## config.mk

```make
export PLATFORM = ihp-sg13g2
export DESIGN_NAME = seq_detector_param_flat
export DESIGN_NICKNAME = d
export VERILOG_FILES = /design/src/rtl/seq_detector_param_if.sv /design/src/rtl/seq_detector_param.sv /design/src/flat_wrapper.sv
export SDC_FILE = /design/constraint.sdc
export NUM_CORES = 1
export LEC_CHECK = 0
export BUFFER_PORTS_ARGS = -buffer_cell sg13g2_buf_2
export CORE_AREA = 24 24 87 90
export DETAILED_ROUTE_END_ITERATION = 8
export DIE_AREA = 0 0 111 114
export PLACE_DENSITY = 0.63
export SYNTH_ARGS = -nofsm -noshare
export SYNTH_HDL_FRONTEND = slang
export SYNTH_SLANG_ARGS = --single-unit
```

## constraint.sdc

```tcl
create_clock -name clk -period 0.9 [get_ports clk]
set_input_delay 0.18 -clock clk [delete_from_list [all_inputs] [get_ports clk]]
set_output_delay 0.18 -clock clk [all_outputs]
set_load 0.02 [all_outputs]
```

## src/rtl/seq_detector_param_if.sv

```systemverilog
// rtl/seq_detector_param_if.sv - serial input and match status bundle for seq_detector_param
interface seq_detector_param_if #(
  parameter int CNT_W = 8
);
  logic             din;
  logic             din_valid;
  logic             overlap_en;
  logic             clear;
  logic             dout;
  logic [CNT_W-1:0] match_count;
  logic             count_ovf;

  modport master (
    output din, din_valid, overlap_en, clear,
    input  dout, match_count, count_ovf
  );

  modport slave (
    input  din, din_valid, overlap_en, clear,
    output dout, match_count, count_ovf
  );
endinterface

```

## src/rtl/seq_detector_param.sv

```systemverilog
// rtl/seq_detector_param.sv - parametrised serial pattern detector with match counter
// MSB of PATTERN is the first bit received; hist holds the newest bit in its LSB.
module seq_detector_param #(
  parameter int             PAT_W   = 4,
  parameter logic [PAT_W-1:0] PATTERN = 4'b0110,
  parameter int             CNT_W   = 8
) (
  input  logic               clk,
  input  logic               reset_n,
  seq_detector_param_if.slave bus
);
  localparam int FILL_W = $clog2(PAT_W + 1);
  localparam logic [FILL_W-1:0] FILL_FULL = FILL_W'(PAT_W);

  logic [PAT_W-1:0]  hist;
  logic [PAT_W-1:0]  hist_n;
  logic [FILL_W-1:0] fill;
  logic [FILL_W-1:0] fill_n;
  logic              match;
  logic              dout_r;
  logic [CNT_W-1:0]  cnt;
  logic              ovf;

  // fill gating keeps all-zero/all-one patterns from matching on reset history
  always_comb begin
    hist_n = {hist[PAT_W-2:0], bus.din};
    fill_n = (fill == FILL_FULL) ? FILL_FULL : fill + FILL_W'(1);
    match  = bus.din_valid && (fill_n == FILL_FULL) && (hist_n == PATTERN);
  end

  always_ff @(posedge clk or negedge reset_n) begin
    if (!reset_n) begin
      hist   <= '0;
      fill   <= '0;
      dout_r <= 1'b0;
      cnt    <= '0;
      ovf    <= 1'b0;
    end else if (bus.clear) begin
      hist   <= '0;
      fill   <= '0;
      dout_r <= 1'b0;
      cnt    <= '0;
      ovf    <= 1'b0;
    end else if (bus.din_valid) begin
      hist   <= hist_n;
      dout_r <= match;
      if (match) begin
        cnt <= cnt + CNT_W'(1);
        if (&cnt)
          ovf <= 1'b1;
        // non-overlapping mode restarts the fill so the next match needs fresh bits
        fill <= bus.overlap_en ? fill_n : '0;
      end else begin
        fill <= fill_n;
      end
    end else begin
      dout_r <= 1'b0;
    end
  end

  assign bus.dout        = dout_r;
  assign bus.match_count = cnt;
  assign bus.count_ovf   = ovf;
endmodule

```

## src/flat_wrapper.sv

```systemverilog
// flat-port wrapper written by rule: the top's interface ports become plain ports
module seq_detector_param_flat 
#(
  parameter int             PAT_W   = 4,
  parameter logic [PAT_W-1:0] PATTERN = 4'b0110,
  parameter int             CNT_W   = 8
)
  (clk, reset_n, bus_din, bus_din_valid, bus_overlap_en, bus_clear, bus_dout, bus_match_count, bus_count_ovf);
  seq_detector_param_if #(.CNT_W(CNT_W)) bus_i ();
  input  logic clk;
  input  logic reset_n;
  input wire logic [$bits(bus_i.din)-1:0] bus_din;
  input wire logic [$bits(bus_i.din_valid)-1:0] bus_din_valid;
  input wire logic [$bits(bus_i.overlap_en)-1:0] bus_overlap_en;
  input wire logic [$bits(bus_i.clear)-1:0] bus_clear;
  output wire logic [$bits(bus_i.dout)-1:0] bus_dout;
  output wire logic [$bits(bus_i.match_count)-1:0] bus_match_count;
  output wire logic [$bits(bus_i.count_ovf)-1:0] bus_count_ovf;
  assign bus_i.din = bus_din;
  assign bus_i.din_valid = bus_din_valid;
  assign bus_i.overlap_en = bus_overlap_en;
  assign bus_i.clear = bus_clear;
  assign bus_dout = bus_i.dout;
  assign bus_match_count = bus_i.match_count;
  assign bus_count_ovf = bus_i.count_ovf;
  seq_detector_param #(.PAT_W(PAT_W), .PATTERN(PATTERN), .CNT_W(CNT_W)) u_core (.clk(clk), .reset_n(reset_n), .bus(bus_i));
endmodule
```

==> results.txt, run 1 <==
* Crit path kind: flop to flop
* Max-fanout violation count: 0
* Violated checks: setup timing
- Family of cells with the greatest summed delay on the critical path: simple AND/OR/NAND/NOR gates
- Highest attainable clock frequency: around 1000 MHz
- Setup slack on the critical path of the routed design comes to -0.0973 ns.
* DP Worst Slack: -0.128 ns
- Placement row count: 16
- In this run the power density over the cells is about 670 nW/µm².
- Final #Nets: 145
- The HPWL after detailed placement is around 2200 µm.
* Largest voltage drop on the vdd net: roughly 0.0042 V
- The run finished, with violations left.
- Post-route DRC violation count: 0
* Largest fanout of any net on the critical path: 4
- The flow inserted 0 tap cells.
- When the netlist entered floorplanning its net count stood at 93.
- The floorplan step set the die height to around 110 µm.
- The repair_antennas step left the layout with diodes totalling 0.
- Port buffering added 15 buffers.
- Comb pwr share: slightly below 6%
* Startpoint Class: flop
* Total internal power: 1.14 mW
- Synthesis inferred 16 register bits.
* Library cell with the highest instance count after synthesis: dfrbpq_1
- Number of antenna violations at the first check in global routing: 0
- Overall via count from detail_route: between 700 and 800
- The critical path goes through nand2b_2 -> or3_1 -> nor4_2 -> mux2_1.
* Launch instance of the worst register-to-register path: u_core.hist[2]
- The final number of hold-violating endpoints came to 0.
- Final Total Pwr: 1.35 mW
* Global route overflow: 0
- Sequential cells account for between 70% and 80% of the total power.
* Number of buffers inserted for hold repair after clock tree synthesis: 0
* Most frequent cells after synthesis: 16 x dfrbpq_1, 9 x nand2_1, 9 x nor2_1
- Routability-driven placement finished with a final weighted congestion of 0.481.
- Synth warnings: 1
* Dpl cell area: 1840 µm²
* Leakage power figure: between 100 and 150 nW
* Switch share: between 15 and 20%
- Entering global routing, the biggest net connects 9 pins.
* Number of nets with antenna violations after routing: 0
- Num CTS Buffers: 5
- Clock Tree Root: buf_2
* Count of cells along the worst register-to-register path: 4
- Setup TNS: -0.599 ns
* Min-delay src: bus_overlap_en
* Mean Syn Cell Area: 17.6 µm²
- The critical path contains buffers and inverters numbering 0 combined.
- Part of the cycle the worst path needs: 111%
* Finished layout cell area: 2030 µm²
- Net switching component of the power: between 0.2 and 0.25 mW
- Final clock skew: approximately 0.012 ns
- Max Buffers Root-to-Sink: 2
- In the synthesized netlist the dominant register cell turns out to be dfrbpq_1.
- Largest cells by area after synthesis: dfrbpq_1 51%, mux2_1 8.3%, nand2_1 4.3%
- In the final layout, flip-flops and latches occupy 793 µm².
* Count of maximum capacitance violations: 0
* Die X-Extent: between 100 and 150 µm
* Transition time at the pin with the least slew margin: approximately 0.17 ns
* Clk sinks: 16
* First-pass iteration count of the detailed router: 4
- Hold Crit Depth: 3
- Dominant cell type by area after synthesis: dfrbpq_1
- Number of pins with negative max-slew slack in the final report: 0
* Area share of the largest cell type after synthesis: between 50% and 60%
- Area of the placeable core: around 3800 µm²
* Clock network power share: about 22%
- The later pin in the worst-skew pair is clocked with a latency of roughly 0.19 ns.
- Max transition margin: a little over 90%
- The initial utilization of the core area, before any placement, comes to between 40% and 50%.
- The endpoint identified for the worst register-to-register timing path is u_core.bus.match_count[7].
- Crit-path slowest cell: nor4_2
- Setup violations remaining at the end of the flow were counted as 10.
* TritonCTS clock tree: done
* Post-CTS clock slew at the launch and capture registers of the worst setup and hold paths: roughly 0.06 ns
* Wire length of the first global-routing pass: roughly 5100 µm
* Via count of the first global-routing pass: about 810
* RSZ-0062 raised after global routing: yes
- Mean routed wirelength per cell: 21.9 µm
- After layout, the minimum clock period comes to 0.997 ns.
- Fill cells in the final layout number roughly 250.
* Share of synthesized area occupied by flip-flops and latches: 51.2%
* Area of the multi-input gates: roughly 760 µm²
- Data arrival at the endpoint of the critical path: between 1 and 1.5 ns
- The cell area that synthesis handed to floorplanning was between 1500 and 2000 µm².
- Layout cell share with drive strength beyond 1: roughly a third
- Area growth syn-to-layout: 32.9%
* Cells after synthesis: 87
- The H-tree was split into 2 levels.
- Die Area: between 10000 and 15000 µm²
- The worst setup path is captured at a flop.
- After detailed routing, the total wire length is 3050 µm.
- The path with the worst hold slack has its endpoint at u_core.fill[2].
- Counting distinct cell types in the post-synthesis netlist gives 23.
- For the worst setup path, the data required time is just under 1 ns.
* Total routing usage reported by global routing: under 10%
- Number of top-level pins: 16
- Max stage delay on crit path: ~0.2 ns
* Worst min path class: primary input to flop
* Register-to-Register Setup Slack: -0.1 ns
- After the first detailed-routing iteration, the DRC count stood at 41.
- Vias per inst: around 5.5
[area by class of cell]
cell class / instances / area share (%)
clock buffers: 7 / 2.95
repair buffers: 48 / 20.0
flip-flops and latches: 16 / 39.0
multi-input cells: 65 / 37.2
inverters: 3 / 0.804
[what timing repair did]
action / CTS / global route
setup buffers: 6 / 2
setup endpoints to repair: 10 / 11
pin swaps: 5 / 4
resized for setup: 5 / 8
[placed cells by master (no fill, tap or decap), types with 6 or more instances in the layout]
cell	n
nand2_1	8
nor2b_1	7
dfrbpq_1	11
nor2_1	9
mux2_1	7
buf_2	28
buf_1	26
nor3_2	6
[metrics by stage]
stage	instances	util [%]	hold WS, ns
detailed placement	125	48.3	0.349
global placement	125	48.3	0.344
CTS	138	51.8	0.218
finish	139	53.4	0.225
global route	139	53.4	0.202
floorplan	87	-	0.277
[power groups by stage]
stage / clock, mW / sequential [mW] / combinational, mW
2_1_floorplan: 0 / 0.992 / 0.0305
3_3_place_gp: 0 / 0.990 / 0.0713
3_5_place_dp: 0 / 0.991 / 0.0738
4_1_cts: 0.307 / 0.975 / 0.0770
5_1_grt: 0.347 / 0.974 / 0.0886
6_report: 0.299 / 0.976 / 0.0790
[state kept, by name, indices dropped and copies added, names as in the netlist]
register	flops
u_core.bus.count_ovf	1
u_core.fill	3
u_core.bus.dout	1
u_core.bus.match_count	8
u_core.hist	3
[layer usage]
| metal | vias up | wire (µm) | GRT usage (%) |
|---|---|---|---|
| Metal1 | 415 | - | - |
| Metal2 | 332 | 1710 | 10.1 |
| Metal3 | 14 | 1250 | 5.43 |
| Metal4 | 0 | 89 | 0 |
| Metal5 | - | 0 | 0 |
[kinds of logic after synthesis]
logic type                count (synthesis)  synth area share (%)
xor gates and xnor gates                  2                  1.90
muxes                                     8                  9.61
and+or+nand+nor                          47                  28.8
AOI/OAI and AO/OA                         8                  4.98
DFF                                      16                  51.2
buffers and inverters                     6                  3.44
[how the worst max path moves through the flow]
stage	startpoint	end	slack [ns]	depth (start not counted)
floorplan	u_core.bus.match_count[2]	u_core.bus.match_count[7]	-0.04	4
global placement	bus_din_valid	u_core.bus.match_count[7]	-0.08	5
detailed placement	bus_din_valid	u_core.bus.match_count[7]	-0.13	5
CTS	u_core.bus.match_count[3]	u_core.bus.match_count[7]	-0.08	4
global route	u_core.hist[2]	u_core.bus.match_count[7]	-0.17	4
finish	u_core.hist[2]	u_core.bus.match_count[7]	-0.1	4
[worst min-delay path, delay by kind of cell]
| kind | cells | cell delay [ns] |
|---|---|---|
| buffers and inverters | 1 | 0.06 |
| and+or+nand+nor | 2 | 0.10 |
Power figures use the tool's default switching activity.
==> run 2: changes to the inputs <==
--- a/config.mk
+++ b/config.mk
@@ -9,7 +9,7 @@
 export CORE_AREA = 24 24 87 90
 export DETAILED_ROUTE_END_ITERATION = 8
 export DIE_AREA = 0 0 111 114
-export PLACE_DENSITY = 0.63
+export PLACE_DENSITY = 0.61
 export SYNTH_ARGS = -nofsm -noshare
 export SYNTH_HDL_FRONTEND = slang
 export SYNTH_SLANG_ARGS = --single-unit
==> constraint.sdc (replaced) <==
create_clock -name clk -period 1.3 [get_ports clk]
set_input_delay 0.26 -clock clk [delete_from_list [all_inputs] [get_ports clk]]
set_output_delay 0.26 -clock clk [all_outputs]
set_load 0.02 [all_outputs]
==> results.txt, run 2 (same netlist as run 1, synthesis figures left out) <==
- Outcome: finished clean
- The final critical delay including setup and external delays came to 1.06 ns (+0.0653 ns).
- The final count of pins violating max slew was 0 (unchanged).
* RSZ-0062 raised after global routing: no
- The total length of routed Metal4 wires is 44 µm (-51%).
* WL Metal3: 1220 µm (-2.0%)
* Post-route DRC violation count: 0 (unchanged)
* Commonest cells after routing, fill and taps aside: 20 x buf_2, 16 x dfrbpq_1, 9 x nand2_1, 9 x nor2_1
* Overall via count from detail_route: 645 (-15%)
* Layout cell share with drive strength beyond 1: 21.1% (-12 points)
* Crit path kind: flop to flop
- The worst setup path is captured at a flop.
- Endpoint required time on the critical path: 1.36 ns (+0.38 ns)
- The total number of H-tree levels was 2 (unchanged).
* First-pass iteration count of the detailed router: 4 (unchanged)
* Antenna diode count: 0 (unchanged)
* Min-delay src: bus_din
* Max-fanout violation count: 0 (unchanged)
- The wire length on Metal2 is 1290 µm (-24%).
* Final Hold Fails: 0 (unchanged)
* Global route overflow: 0 (unchanged)
- Tap Count: 0 (unchanged)
- Clk sinks: 16 (unchanged)
* Count of buffers from port buffering: 15 (unchanged)
* Max Buffers Root-to-Sink: 2 (unchanged)
- The power density normalized to cell area was 524 nW/µm² (-21%).
- The number of global-route vias before repair came to 706 (-13%).
- Most common library cell in the layout ignoring fill and taps: buf_2
- Iter 0 DRT Violations: 38 (-7.3%)
- The overall power of the completed layout was 0.897 mW (-34%).
* Largest fanout of any net on the critical path: 7 (+3)
- Fill cells: 241 (-2.0%)
* Cell breakdown of the critical path: nand2b_2 -> mux2_2 -> nor4_2 -> mux2_1
* Final #Nets: 117 (-19%)
- Placement row count: 16 (unchanged)
* Maximum number of pins on one net before global-route repair: 9 (unchanged)
- Die H: 114 µm (unchanged)
- In this design, the largest share of critical-path delay is due to multiplexers.
- The number of gates resized after cts came to 0 (-5).
- The maximum clock skew at final layout was 0.00988 ns (-0.00169 ns).
- The routability congestion estimate from global placement was 0.505 (+5.0%).
* Data arrival at the endpoint of the critical path: 1.13 ns (+0.05 ns)
* Startpoint Class: flop
- First element of the critical path: u_core.fill[1]
- The global-route wire length before repair is 4150 µm (-18%).
- Vias per inst: 5.92 (+8.1%)
- The number of antenna violations at the first check in global routing came to 0 (unchanged).
* Leakage power figure: 136 nW (+18%)
- Clock Latency Late Sink: 0.18 ns (about the same)
* Crit-path slowest cell: dfrbpq_1
- Setup TNS: 0 ns (+0.599 ns)
- Area growth syn-to-layout: 11.9%
- The number of buffer and inverter instances along the worst setup path came to 0 (unchanged).
* Number of top-level pins: 16 (unchanged)
* Max reg flops: 8 (unchanged)
* Num CTS Buffers: 5 (unchanged)
- Post-Route WL: 2560 µm (-16%)
- The tree is rooted in a buf_2.
- Largest voltage drop on the vdd net: 0.00260 V (-38%)
- The initial standard-cell utilization of the core is 40.2% (unchanged).
* Post-CTS clock slew at the launch and capture registers of the worst setup and hold paths: 0.05 ns (about the same)
* Number of nets with antenna violations after routing: 0 (unchanged)
- Launch instance of the worst register-to-register path: u_core.fill[1]
* Worst min path class: primary input to flop
- The total global-route track usage is 3.11% (-0.62 points).
- The die area came to 12700 µm² (unchanged).
* Area of the multi-input gates: 693 µm² (-8.4%)
- Max transition margin: 90.9% (-2.2 points)
* Half-perimeter wire length of the detailed placement result: 1970 µm (-13%)
* Post-CTS Setup Repair Bufs: 0 (-6)
- The maximum operating frequency is 941 MHz (-6.1%).
- Register-to-Register Setup Slack: 0.24 ns (+0.33 ns)
- Count of maximum capacitance violations: 0 (unchanged)
- Sequential standard cell area: 784 µm² (-1.1%)
* Mean routed wirelength per cell: 23.5 µm (+7.1%)
- The core footprint was 3800 µm² (unchanged).
- The post-route fraction of the period consumed by the critical path was 81.7% (-29 points).
- Number of buffers inserted for hold repair after clock tree synthesis: 0 (unchanged)
- Max stage delay on crit path: 0.22 ns (+0.02 ns)
* TritonCTS clock tree: done
- The measured slew at the worst slew-check pin was 0.228 ns (+0.0562 ns).
- Count of endpoints failing setup in the final report: 0 (-10)
- Die X-Extent: 111 µm (unchanged)
==> run 2: worst paths after layout <==
path	depth (start not counted)	end
hold reg to reg	2	u_core.hist[2]
min in group asynchronous	2	u_core.fill[0]
hold / removal	3	u_core.hist[0]
setup / recovery	4	u_core.bus.match_count[7]
setup reg to reg	4	u_core.bus.match_count[7]
max in group asynchronous	2	u_core.bus.match_count[4]
==> run 2: final cells by class <==
cell class / instances / share of cell area [%]
inverter: 3 / 0.954
clock buffer: 5 / 2.65
timing repair buffer: 20 / 10.1
multi-input combinational: 65 / 40.5
sequential: 16 / 45.8
==> run 2: worst register-to-register path, stage by stage (launching register included) <==
cell and delay [ns]:
dfrbpq_1 0.22, nand2b_2 0.14, mux2_2 0.21, nor4_2 0.18, mux2_1 0.19
==> run 2: layer usage <==
layer	up-vias	share of wire [%]	GRT usage [%]
Metal1	357	-	-
Metal2	281	50	7.21
Metal3	7	48	5.43
Metal4	0	1.7	0
Metal5	-	0	0
==> run 2: through the flow <==
| stage | worst slack, ns | hold WS (ns) | cell area, µm² | util, % | std cells |
|---|---|---|---|---|---|
| after floorplan | 0.303 | 0.281 | 1530 | - | 87 |
| after global placement | 0.153 | 0.294 | 1670 | 43.8 | 104 |
| after detailed placement | 0.144 | 0.297 | 1670 | 43.8 | 104 |
| after CTS | 0.235 | 0.261 | 1710 | 45.0 | 109 |
| after global routing | 0.149 | 0.255 | 1710 | 45.0 | 109 |
| final | 0.237 | 0.272 | 1710 | 45.0 | 109 |
==> run 2: where the power goes <==
part | internal (mW) | total (mW) | switching (mW)
combinational | 0.0162 | 0.0401 | 0.0240
clock | 0.0759 | 0.180 | 0.104
sequential | 0.672 | 0.677 | 0.00542
total | 0.764 | 0.897 | 0.133
